`src/rtl/instruction_fetch.sv`:
```
// ---------------------------------------------------------------------------
// instruction_fetch
//
// Front end of the 8-bit CPU. Owns the single port of the 256x8 program/data
// memory, sequences the program counter and assembles 1- or 2-byte
// instructions for decode over a valid/ready handshake. Load/store accesses
// from execute take the memory port whenever dataReq is high; instruction
// fetch stalls in those cycles.
//
// Ports:
//   clock, resetN                  clock, asynchronous active-low reset
//   memAddress/WriteEnable/        memory port (address, write strobe,
//   memWriteData, memData          write data, combinational read data)
//   dataReq/Write/Address/         load/store request from execute
//   dataWriteData
//   dataReadData, dataAck          load result, access performed this cycle
//   branchTaken, branchTarget      PC redirect (highest priority)
//   instrValid/Ready/Opcode/       instruction handshake towards decode
//   instrOperand/Pc
//
// Parameters:
//   RESET_PC     PC value loaded on reset
//   LONG_OP_BIT  opcode bit marking a 2-byte instruction
//
// Build option:
//   FETCH_BYPASS_EN  when defined, an accepted instruction in ISSUE fetches
//                    the next opcode in the same cycle (1 instr/cycle for
//                    back-to-back 1-byte ops).
// ---------------------------------------------------------------------------
module instruction_fetch #(
  parameter logic [7:0] RESET_PC    = 8'h00,
  parameter int         LONG_OP_BIT = 7
) (
  input  logic       clock,
  input  logic       resetN,
  output logic [7:0] memAddress,
  output logic       memWriteEnable,
  output logic [7:0] memWriteData,
  input  logic [7:0] memData,
  input  logic       dataReq,
  input  logic       dataWrite,
  input  logic [7:0] dataAddress,
  input  logic [7:0] dataWriteData,
  output logic [7:0] dataReadData,
  output logic       dataAck,
  input  logic       branchTaken,
  input  logic [7:0] branchTarget,
  output logic       instrValid,
  input  logic       instrReady,
  output logic [7:0] instrOpcode,
  output logic [7:0] instrOperand,
  output logic [7:0] instrPc
);

  typedef enum logic [1:0] {
    FETCH_OP  = 2'd0,
    FETCH_ARG = 2'd1,
    ISSUE     = 2'd2
  } state_e;

  state_e     state_q, state_d;
  logic [7:0] pc_q, pc_d;
  logic [7:0] opcode_q, opcode_d;
  logic [7:0] operand_q, operand_d;
  logic [7:0] instr_pc_q, instr_pc_d;

  logic long_op;       // byte on memData is an opcode with an operand
  logic bypass_fetch;  // ISSUE hands off and fetches the next opcode at once
  logic fetch_op;      // opcode byte captured this cycle
  logic fetch_arg;     // operand byte captured this cycle

  assign long_op = memData[LONG_OP_BIT];

`ifdef FETCH_BYPASS_EN
  // memAddress is already pc whenever dataReq is low, so the opcode is on
  // memData in the accepting cycle.
  assign bypass_fetch = (state_q == ISSUE) && instrReady && !dataReq && !branchTaken;
`else
  assign bypass_fetch = 1'b0;
`endif

  assign fetch_op  = !branchTaken &&
                     (((state_q == FETCH_OP) && !dataReq) || bypass_fetch);
  assign fetch_arg = !branchTaken && (state_q == FETCH_ARG) && !dataReq;

  // Memory port mux: the data side owns the port whenever it asks for it.
  // NOTE: every signal gets a default at the top of an always_comb so no path
  // leaves it unassigned, which would otherwise infer a latch.
  always_comb begin
    memAddress     = pc_q;
    memWriteEnable = 1'b0;
    memWriteData   = 8'h00;
    dataAck        = 1'b0;
    if (dataReq) begin
      memAddress     = dataAddress;
      // Gated by resetN so a store can never hit memory while in reset.
      memWriteEnable = dataWrite & resetN;
      memWriteData   = dataWriteData;
      dataAck        = 1'b1;
    end
  end

  assign dataReadData = memData;

  // State register.
  // NOTE: sequential state uses non-blocking assignments so every flop
  // samples its _d value from before the edge, independent of block order.
  always_ff @(posedge clock or negedge resetN) begin
    if (!resetN) begin
      state_q <= FETCH_OP;
    end else begin
      state_q <= state_d;
    end
  end

  // Next-state logic. A branch wins over everything; a dataReq stalls the
  // fetch states but never blocks acceptance in ISSUE.
  always_comb begin
    state_d = state_q;
    if (branchTaken) begin
      state_d = FETCH_OP;
    end else begin
      case (state_q)
        FETCH_OP:  if (!dataReq) state_d = long_op ? FETCH_ARG : ISSUE;
        FETCH_ARG: if (!dataReq) state_d = ISSUE;
        ISSUE: begin
          if (instrReady) begin
            if (bypass_fetch) state_d = long_op ? FETCH_ARG : ISSUE;
            else              state_d = FETCH_OP;
          end
        end
        default:   state_d = FETCH_OP;
      endcase
    end
  end

  // Outputs from state.
  always_comb begin
    instrValid = (state_q == ISSUE);
  end

  // Datapath: pc and the instruction holding registers. They only change on
  // a fetch, so they stay stable in ISSUE while decode is not ready.
  always_comb begin
    pc_d       = pc_q;
    opcode_d   = opcode_q;
    operand_d  = operand_q;
    instr_pc_d = instr_pc_q;
    if (branchTaken) begin
      pc_d = branchTarget;
    end else if (fetch_op) begin
      opcode_d   = memData;
      instr_pc_d = pc_q;
      pc_d       = pc_q + 8'd1;
      if (!long_op) operand_d = 8'h00;
    end else if (fetch_arg) begin
      operand_d = memData;
      pc_d      = pc_q + 8'd1;
    end
  end

  always_ff @(posedge clock or negedge resetN) begin
    if (!resetN) begin
      pc_q       <= RESET_PC;
      opcode_q   <= 8'h00;
      operand_q  <= 8'h00;
      instr_pc_q <= 8'h00;
    end else begin
      pc_q       <= pc_d;
      opcode_q   <= opcode_d;
      operand_q  <= operand_d;
      instr_pc_q <= instr_pc_d;
    end
  end

  assign instrOpcode  = opcode_q;
  assign instrOperand = operand_q;
  assign instrPc      = instr_pc_q;

endmodule

```
`config.mk`:
```
export PLATFORM = ihp-sg13g2
export DESIGN_NAME = instruction_fetch
export DESIGN_NICKNAME = d
export VERILOG_FILES = /design/src/rtl/instruction_fetch.sv
export SDC_FILE = /design/constraint.sdc
export NUM_CORES = 1
export LEC_CHECK = 0
export BUFFER_PORTS_ARGS = -buffer_cell sg13g2_buf_2
export CAP_MARGIN = 25
export CORE_MARGIN = 17
export CORE_UTILIZATION = 25
export CTS_BUF_LIST = sg13g2_buf_2 sg13g2_buf_4 sg13g2_buf_8
export DETAILED_ROUTE_END_ITERATION = 8
export HOLD_SLACK_MARGIN = 0.1
export PLACE_DENSITY = 0.59
export SLEW_MARGIN = 30
export SYNTH_ARGS = -nofsm -noshare
export SYNTH_HDL_FRONTEND = slang
export SYNTH_SLANG_ARGS = --single-unit
export TNS_END_PERCENT = 20
```
`constraint.sdc`:
```
create_clock -name clock -period 1.1 [get_ports clock]
set_input_delay 0.22 -clock clock [delete_from_list [all_inputs] [get_ports clock]]
set_output_delay 0.22 -clock clock [all_outputs]
set_load 0.02 [all_outputs]
```
# --- Word-level counts from Yosys, hierarchy flattened ---
# Index checks and enable logic that the tools add are counted.
totals:
  ff_bits: 34
  inputBits: 38
  out_inout_bits: 51
  wordCells: 42
op_classes:
  n_addsub: 1
  n_eq_ne: 6
  n_mux: 16
  bitwise_logic: 2
  reduce_logical: 12
ops:
  columns: ["op", "n"]
  rows:
  - ["8-bit two-way mux", 8]
  - ["2-bit two-way mux", 5]
  - ["8-bit by 1-bit adder with 8-bit output, second input constant", 1]
  - ["3-bit inequality test, second input constant", 2]
  - ["2-bit one-hot mux with 3 select lines", 1]
  - ["3-bit AND reduction", 2]
  - ["1-bit logical AND", 4]
  - ["3-bit by 2-bit inequality test with 1-bit output, second input constant", 1]
  - ["3-bit nonzero test", 1]
  - ["2-bit by 1-bit equality test with 1-bit output, second input constant", 1]
  - ["2-bit equality test, second input constant", 1]
  - ["1-bit logical NOT", 2]
  - ["2-bit logical NOT", 1]
  - ["1-bit two-way mux", 2]
  - ["2-bit inequality test, second input constant", 1]
  - ["2-bit AND reduction", 1]
  - ["2-bit nonzero test", 1]
  - ["1-bit AND", 1]
  - ["1-bit inverter", 1]

# --- Longest topological paths before layout ---
# Gate-level depths: netlist of the first run.
logic_depth:
  ltp_word: 6
  mapped_depth: 6

# --- Least setup slack after synthesis of the first run ---
# No wires, ideal clock.
synth_path:
  path_kind: "input to register"
  start: "input port branchTaken"
  end: "register pc_q[7]"
  setup_time_ps: 122
  arrival_time_ps: 952
  t_required_ps: 978
  setup_slack_ps: 27
  stages: 5
  path_cell_list: "buf_8 > or2_1 > nor4_2 > and3_1 > mux2_1"
synth_between:
  elab_chain_cells: 4
  word_cells_on_any_way: 7
  classes_between: "mux (2); reduce/logical (5)"
synth_rtl:
  columns: ["item", "line", "rtl"]
  rows:
  - ["start, declared", "46", "input logic branchTaken,"]
  - ["1-bit logical NOT", "82, 84", null]
  - ["1-bit logical AND, on equally long branches", "82, 84", null]
  - ["8-bit two-way mux or 1-bit logical AND (tied branches)", "151, 84", null]
  - ["8-bit two-way mux or 3-bit nonzero test (tied branches)", null, null]
  - ["end signal, assigned", "169", "pc_q <= pc_d;"]
  - ["end, declared", "62", "logic [7:0] pc_q, pc_d;"]
# Parallel ways exist; a longest one is shown, timed or not.
# A chain may end at the register's enable or synchronous reset.

# --- Worst setup path after layout of the first run ---
layout_path:
  start: "input port dataReq"
  end: "output port memAddress[2]"
layout_between:
  elab_chain_cells: 1
layout_rtl:
  columns: ["item", "line", "rtl"]
  rows:
  - ["start, declared", "40", "input logic dataReq,"]
  - ["8-bit two-way mux", "94", "if (dataReq) begin"]
  - ["end, declared", "36", "output logic [7:0] memAddress,"]
# No other way between the ends.

==> results of run 1 <==
## kinds of logic (layout without fill, tap and decap cells)
group | after synthesis | count (layout)
muxes | 22 | 22
AOI/OAI and AO/OA | 17 | 17
DFF | 34 | 34
xor gates and xnor gates | 3 | 3
and+or+nand+nor | 51 | 51
buffers and inverters | 29 | 140
## synthesized netlist by cell type (all sizes together)
cell type  instances  area [µm²]
and2               9        81.6
o21ai              6        54.4
dfrbpq            34        1670
nand2             15         109
nand2b             2        23.6
inv               12        65.3
a22oi              8        86.8
mux2              22         399
a21oi              2        18.1
nor2               7        50.8
nor3               7        70.8
xor2               1        14.5
a221oi             1        14.5
nand3              1        9.07
nor4               2        32.7
xnor2              2        29.0
and3               2        25.4
nor2b              5        45.4
buf               17         174
or2                1        9.07
## critical path: cells and delay by family
kind | cells | cell delay, ns
buffers and inverters | 4 | 0.42
multiplexers | 1 | 0.17
## stage by stage
| stage | util | cell area [µm²] | power, µW | instances | setup slack [ns] |
|---|---|---|---|---|---|
| 4_1_cts | 0.345 | 3960 | 3250 | 267 | 0.0245 |
| 6_report | 0.346 | 3970 | 3220 | 267 | 0.0745 |
| 2_1_floorplan | - | 2980 | 2340 | 156 | 0.0267 |
| 3_3_place_gp | 0.331 | 3800 | 2640 | 252 | 0.0316 |
| 5_1_grt | 0.346 | 3970 | 3370 | 267 | 0.0166 |
| 3_5_place_dp | 0.331 | 3800 | 2640 | 252 | 0.0249 |
## sequential cells by signal, indices dropped and copies added, names as in the netlist
signal        cells
state_q           2
instrOperand      8
instrPc           8
pc_q              8
instrOpcode       8
## power by group through the flow
stage,logic (µW),registers [µW],clock network [µW]
after floorplan,248,2090,0
after global placement,627,2010,0
after detailed placement,629,2010,0
after CTS,631,2000,624
after global routing,672,2010,682
final,621,1990,605
## layout by cell type (no fill, tap or decap), drive strengths merged
| cell | netlist | final |
|---|---|---|
| a21oi | 2 | 2 |
| a221oi | 1 | 1 |
| a22oi | 8 | 8 |
| and2 | 9 | 9 |
| and3 | 2 | 2 |
| buf | 17 | 122 |
| dfrbpq | 34 | 34 |
| inv | 12 | 18 |
| mux2 | 22 | 22 |
| nand2 | 15 | 15 |
| nand2b | 2 | 2 |
| nand3 | 1 | 1 |
| nor2 | 7 | 7 |
| nor2b | 5 | 5 |
| nor3 | 7 | 7 |
| nor4 | 2 | 2 |
| o21ai | 6 | 6 |
| or2 | 1 | 1 |
| xnor2 | 2 | 2 |
| xor2 | 1 | 1 |
## how the worst max path moves through the flow
stage,from,endpoint,slack [ns],cells after the start
floorplan,branchTaken,pc_q[7],0.03,5
global placement,dataReq,memAddress[3],0.03,6
detailed placement,dataReq,memAddress[2],0.02,5
CTS,dataReq,memAddress[2],0.02,5
global route,pc_q[0],memAddress[0],0.02,4
finish,dataReq,memAddress[2],0.07,5
## layout make-up
class	count	area, µm²
Clock buffer	9	131
Clock inverter	6	32.7
Fill cell	763	7510
Sequential cell	34	1670
Timing Repair Buffer	113	1000
Inverter	12	65.3
Multi-Input combinational cell	93	1070
## layer usage
metal	vias up	global-route usage
Metal1	758	-
Metal4	0	0
Metal5	-	0
Metal3	6	0.0733
Metal2	575	0.119
## repair_timing
action,CTS,global route
endpoints found under the setup margin,0,5
resized for setup,0,2
hold endpoints to repair,0,0
setup buffers,0,0
==> qor.csv, run 1 <==
stage;metric;value;unit
run_status;status;finished, final reports clean;
critical_path;r2r setup slk;0.13;ns
clock_network;clk slew on worst S/H paths;0.04;ns
synth;synth warn;1;
critical_path;CP peak stage delay;0.17;ns
detailed_routing;drt total wl;6.97;mm
clock_network;hold buffer count at CTS;0;
detailed_routing;wire length per cell;26.1;µm
critical_path;critical path endpoint category;output pin;
worst_hold_path;hold worst-path end;pc_q[1];
sta;min Tclk post-route;1.03;ns
sta;Hold Violations, Final;0;
global_routing;initial antenna violation count;0;
synth;combinational family with the most area after synthesis;simple AND/OR/NAND/NOR gates;
critical_path;crit-path cells;buf_2 -> buf_4 -> buf_1 -> mux2_1 -> buf_2;
floorplan;full die area;20500;µm²
critical_path;Critical Path RT;0.88;ns
sta;sum of negative setup slack;0;ns
detailed_routing;WL Metal2;3.97;mm
synth;xor/xnor cell area share of the yosys netlist;0.0146;
worst_hold_path;critical hold path startpoint;branchTarget[1];
detailed_routing;max layer used;Metal4;
sta;worst-margin pin slew;0.233;ns
sta;clk_skew;0.00564;ns
clock_network;Longest Clk Path Bufs;2;
finish;Area Growth Syn to Fin;33.2;%
detailed_routing;Final ANT Viol Nets;0;
synth;Simple-Gate Fraction of Synth Area;0.153;
synth;mux contribution to synthesized area;0.134;
floorplan;Boundary Pins;89;
power;Internal Power;2530;µW
worst_hold_path;Hold Path Class;in2reg;
critical_path;FF-to-FF End;pc_q[6];
detailed_routing;Metal3 WL;2.97;mm
detailed_routing;Via Count;1339;
global_routing;gr usage total;0.0467;
power;Sw Share;0.214;
clock_network;CTS Sinks;34;
detailed_routing;Metal4 WL;23;µm
sta;max-fanout violation count;0;
critical_path;cell mode on critical path;buf_2;
critical_path;r2r worst-path depth;5;
place;Port-buffer cells;88;
sta;RSZ-0062 raised after global routing;false;
power;P per Cell Area;811;nW/µm²
sta;fmax;975;MHz
synth;post-synthesis sequential area ratio;0.559;
finish;share of cells above drive strength 1;0.393;
detailed_routing;Pre-Repair DR Iteration Count;4;
synth;Mapped Cells;156;
synth;post-synthesis cell area;2980;µm²
synth;syn nets;194;
detailed_routing;1st-iter DRT viols;39;
clock_network;CTS tree;built;
global_routing;total gr overflow;0;
synth;synth unique cells;25;
synth;Seq cells post-synth;34;
detailed_routing;Vias/cell;5.01;
power;Comb power frac;0.193;
critical_path;WP data arrival;0.81;ns
power;Worst IR Drop VDD;3930;µV
clock_network;H-tree levels;3;
floorplan;Die W;143;µm
critical_path;startpoint types;primary input;
critical_path;critical path's slowest cell;mux2_1;
clock_network;Clock Tree Root;buf_4;
floorplan;Initial Util;0.259;
power;Sw Pwr;690;µW
run;Max-Cap Viols;0;
power;leakage power;0.488;µW
sta;Rel. slew slack;0.907;
critical_path;FF-to-FF Start;state_q[1];
critical_path;CP max FO;8;
place;routability cong.;0.593;
floorplan;Vert. Die Dim;143;µm
floorplan;# Taps;0;
floorplan;Floorplan Core Area;11500;µm²
worst_hold_path;hold path depth;3;
sta;Hold WS;0.157;ns
sta;part of the cycle the worst path needs;0.932;
finish;ANT cells;0;
power;clock power share;0.188;
global_routing;first-pass GRT wire length;10.1;mm
sta;Pins Over Slew Limit;0;
clock_network;CTS Buf Count;9;
power;Reg power frac;0.619;
clock_network;Skew-Pair Late Insertion Delay;0.22;ns
critical_path;critical path class;in2out;
place;hpwl dp;5.83;mm
global_routing;vias in the first global route;1473;
sta;Setup Viol. Count Final;0;
synth;syn_area_per_cell;19.1;µm²
detailed_routing;drt drc;0;
synth;compound-gate portion of the synthesized area;0.0584;
global_routing;largest net degree at the start of global routing;9;
floorplan;# rows;28;
finish;nets@finish;301;
Note: power is estimated with default switching activity, not from simulation.
==> run 2, diff against run 1 <==
--- a/config.mk
+++ b/config.mk
@@ -12,9 +12,9 @@
 export CTS_BUF_LIST = sg13g2_buf_2 sg13g2_buf_4 sg13g2_buf_8
 export DETAILED_ROUTE_END_ITERATION = 8
 export HOLD_SLACK_MARGIN = 0.1
-export PLACE_DENSITY = 0.59
+export PLACE_DENSITY = 0.57
 export SLEW_MARGIN = 30
 export SYNTH_ARGS = -nofsm -noshare
 export SYNTH_HDL_FRONTEND = slang
 export SYNTH_SLANG_ARGS = --single-unit
-export TNS_END_PERCENT = 20
+export TNS_END_PERCENT = 50
==> constraint.sdc (replaced) <==
create_clock -name clock -period 1 [get_ports clock]
set_input_delay 0.2 -clock clock [delete_from_list [all_inputs] [get_ports clock]]
set_output_delay 0.2 -clock clock [all_outputs]
set_load 0.02 [all_outputs]
==> run 2 against run 1 <==
Against the previous run: critical path depth decreased by 1; die area did not move; clock skew is 0.0016 ns lower; worst setup slack lost 0.032 ns; sequential power up 9.5%; via count increased by 2.6%; utilization increased by 0.58 points; count of clock-buffer cells in the layout unchanged; worst hold slack lost 0.010 ns; critical path type is now reg2reg; largest power group unchanged; highest routed layer unchanged.
==> qor.csv, run 2 (synthesis results as in run 1) <==
stage;metric;value;unit
run_status;status;finished, final reports clean;
power;Worst IR Drop VDD;9060;µV
detailed_routing;Via Count;1374;
detailed_routing;drt total wl;6.93;mm
detailed_routing;Metal3 WL;3.54;mm
clock_network;CTS Sinks;34;
floorplan;Initial Util;0.259;
detailed_routing;wire length per cell;25.6;µm
place;routability cong.;0.589;
power;P per Cell Area;881;nW/µm²
floorplan;Boundary Pins;89;
floorplan;Die W;143;µm
global_routing;gr usage total;0.0463;
power;leakage power;0.485;µW
finish;Non-Filler Instances;270;
global_routing;vias in the first global route;1487;
finish;commonest cells after routing, fill and taps aside;buf_2 (95), dfrbpq_1 (34), mux2_1 (22), inv_1 (17), buf_1 (16);
finish;share of cells above drive strength 1;0.426;
critical_path;startpoint types;flip-flop;
clock_network;CTS tree;built;
finish;ANT cells;0;
global_routing;largest net degree at the start of global routing;9;
run;Max-Cap Viols;0;
worst_hold_path;Hold Path Class;in2reg;
sta;Pins Over Slew Limit;0;
critical_path;delay-heaviest family, CP;simple AND/OR/NAND/NOR gates;
power;clock power share;0.190;
clock_network;Clock Tree Root;buf_4;
finish;nets@finish;304;
critical_path;WP buf/inv;0;
clock_network;Skew-Pair Late Insertion Delay;0.22;ns
detailed_routing;Final ANT Viol Nets;0;
finish;final instance area;4040;µm²
place;Port-buffer cells;88;
clock_network;clk slew on worst S/H paths;0.04;ns
critical_path;WP data arrival;1.06;ns
clock_network;hold buffer count at CTS;0;
power;Sw Pwr;762;µW
power;Comb power frac;0.197;
place;placed inst area;3840;µm²
floorplan;full die area;20500;µm²
critical_path;critical path endpoint category;flip-flop;
sta;Setup Viol. Count Final;0;
detailed_routing;WL Metal2;3.33;mm
sta;fmax;1040;MHz
critical_path;critical path's slowest cell;dfrbpq_1;
floorplan;Vert. Die Dim;143;µm
floorplan;# Taps;0;
sta;max-fanout violation count;0;
critical_path;crit-path cells;or2_1 -> nor4_2 -> and3_1 -> mux2_1;
global_routing;first-pass GRT wire length;10.0;mm
critical_path;critical path class;reg2reg;
global_routing;initial antenna violation count;0;
detailed_routing;Metal4 WL;55;µm
detailed_routing;Pre-Repair DR Iteration Count;4;
global_routing;total gr overflow;0;
sta;Hold Violations, Final;0;
finish;Area Growth Syn to Fin;35.4;%
clock_network;H-tree levels;3;
sta;RSZ-0062 raised after global routing;true;
clock_network;CTS Buf Count;9;
place;placed cells;253;
detailed_routing;drt drc;0;
power;Sw Share;0.214;
critical_path;CP max FO;5;
critical_path;CP peak stage delay;0.23;ns
sta;part of the cycle the worst path needs;0.957;
sta;worst-margin pin slew;0.214;ns
sta;Rel. slew slack;0.915;
finish;commonest non-fill, non-tap cell in the layout;buf_2;
power;Reg power frac;0.614;
floorplan;# rows;28;
floorplan;Floorplan Core Area;11500;µm²
detailed_routing;1st-iter DRT viols;25;
sta;min Tclk post-route;0.957;ns
critical_path;Critical Path RT;1.10;ns
clock_network;Longest Clk Path Bufs;2;
place;hpwl dp;5.76;mm
detailed_routing;Vias/cell;5.09;
sta;clk_skew;0.00406;ns
power;Internal Power;2790;µW
[run 2: cell count changes in the layout (fill, tap and decap cells not counted), sizes merged]
| cell | delta |
|---|---|
| buf | +3 |
[run 2: final timing paths]
path	from	cells after the start	slack (ns)	end
max	state_q[1]	4	0.04	pc_q[7]
min	branchTarget[1]	3	0.15	pc_q[1]
max reg2reg	state_q[1]	4	0.04	pc_q[7]
min reg2reg	instrOperand[7]	2	0.32	instrOperand[7]
max in group asynchronous	resetN	3	0.47	instrPc[6]
min in group asynchronous	resetN	2	0.33	instrOperand[2]
[run 2: power groups by stage]
stage	Combinational [µW]	Sequential [µW]	Clock [µW]
6_report	699	2180	674
4_1_cts	707	2190	698
5_1_grt	761	2200	764
3_5_place_dp	705	2210	0
2_1_floorplan	278	2300	0
3_3_place_gp	703	2200	0
[run 2: layout make-up]
type,count,area (µm²)
clock buffers,9,131
clock inverters,6,32.7
fillers,765,7450
inverters,12,67.1
multi-input cells,93,1080
flip-flops and latches,34,1670
repair buffers,116,1060
[run 2: layer usage]
layer | global-route usage | share of wire | vias up
Metal1 | - | - | 762
Metal2 | 0.100 | 0.48 | 599
Metal4 | 0 | 0.0079 | 0
Metal5 | 0 | 0 | -
Metal3 | 0.0862 | 0.51 | 13
[run 2: per-stage QoR]
stage | TNS, ns | setup slack (ns) | util | power [µW] | hold slack, ns
finish | 0 | 0.0426 | 0.351 | 3560 | 0.147
global route | -0.0540 | -0.0318 | 0.351 | 3730 | 0.124
CTS | 0 | 0.0243 | 0.348 | 3590 | 0.132
detailed placement | -0.152 | -0.0317 | 0.334 | 2910 | 0.298
global placement | -0.0194 | -0.00990 | 0.334 | 2900 | 0.298
floorplan | -0.0480 | -0.0480 | - | 2580 | 0.297
[run 2: timing repair]
action | 4_1_cts | 5_1_grt
resized for setup | 0 | 8
setup buffers | 0 | 2
setup endpoints to repair | 0 | 23
[run 2: worst register-to-register path: stages, from the launching register on]
cell      delay (ns)
dfrbpq_1        0.23
or2_1           0.15
nor4_2          0.13
and3_1          0.18
mux2_1          0.16
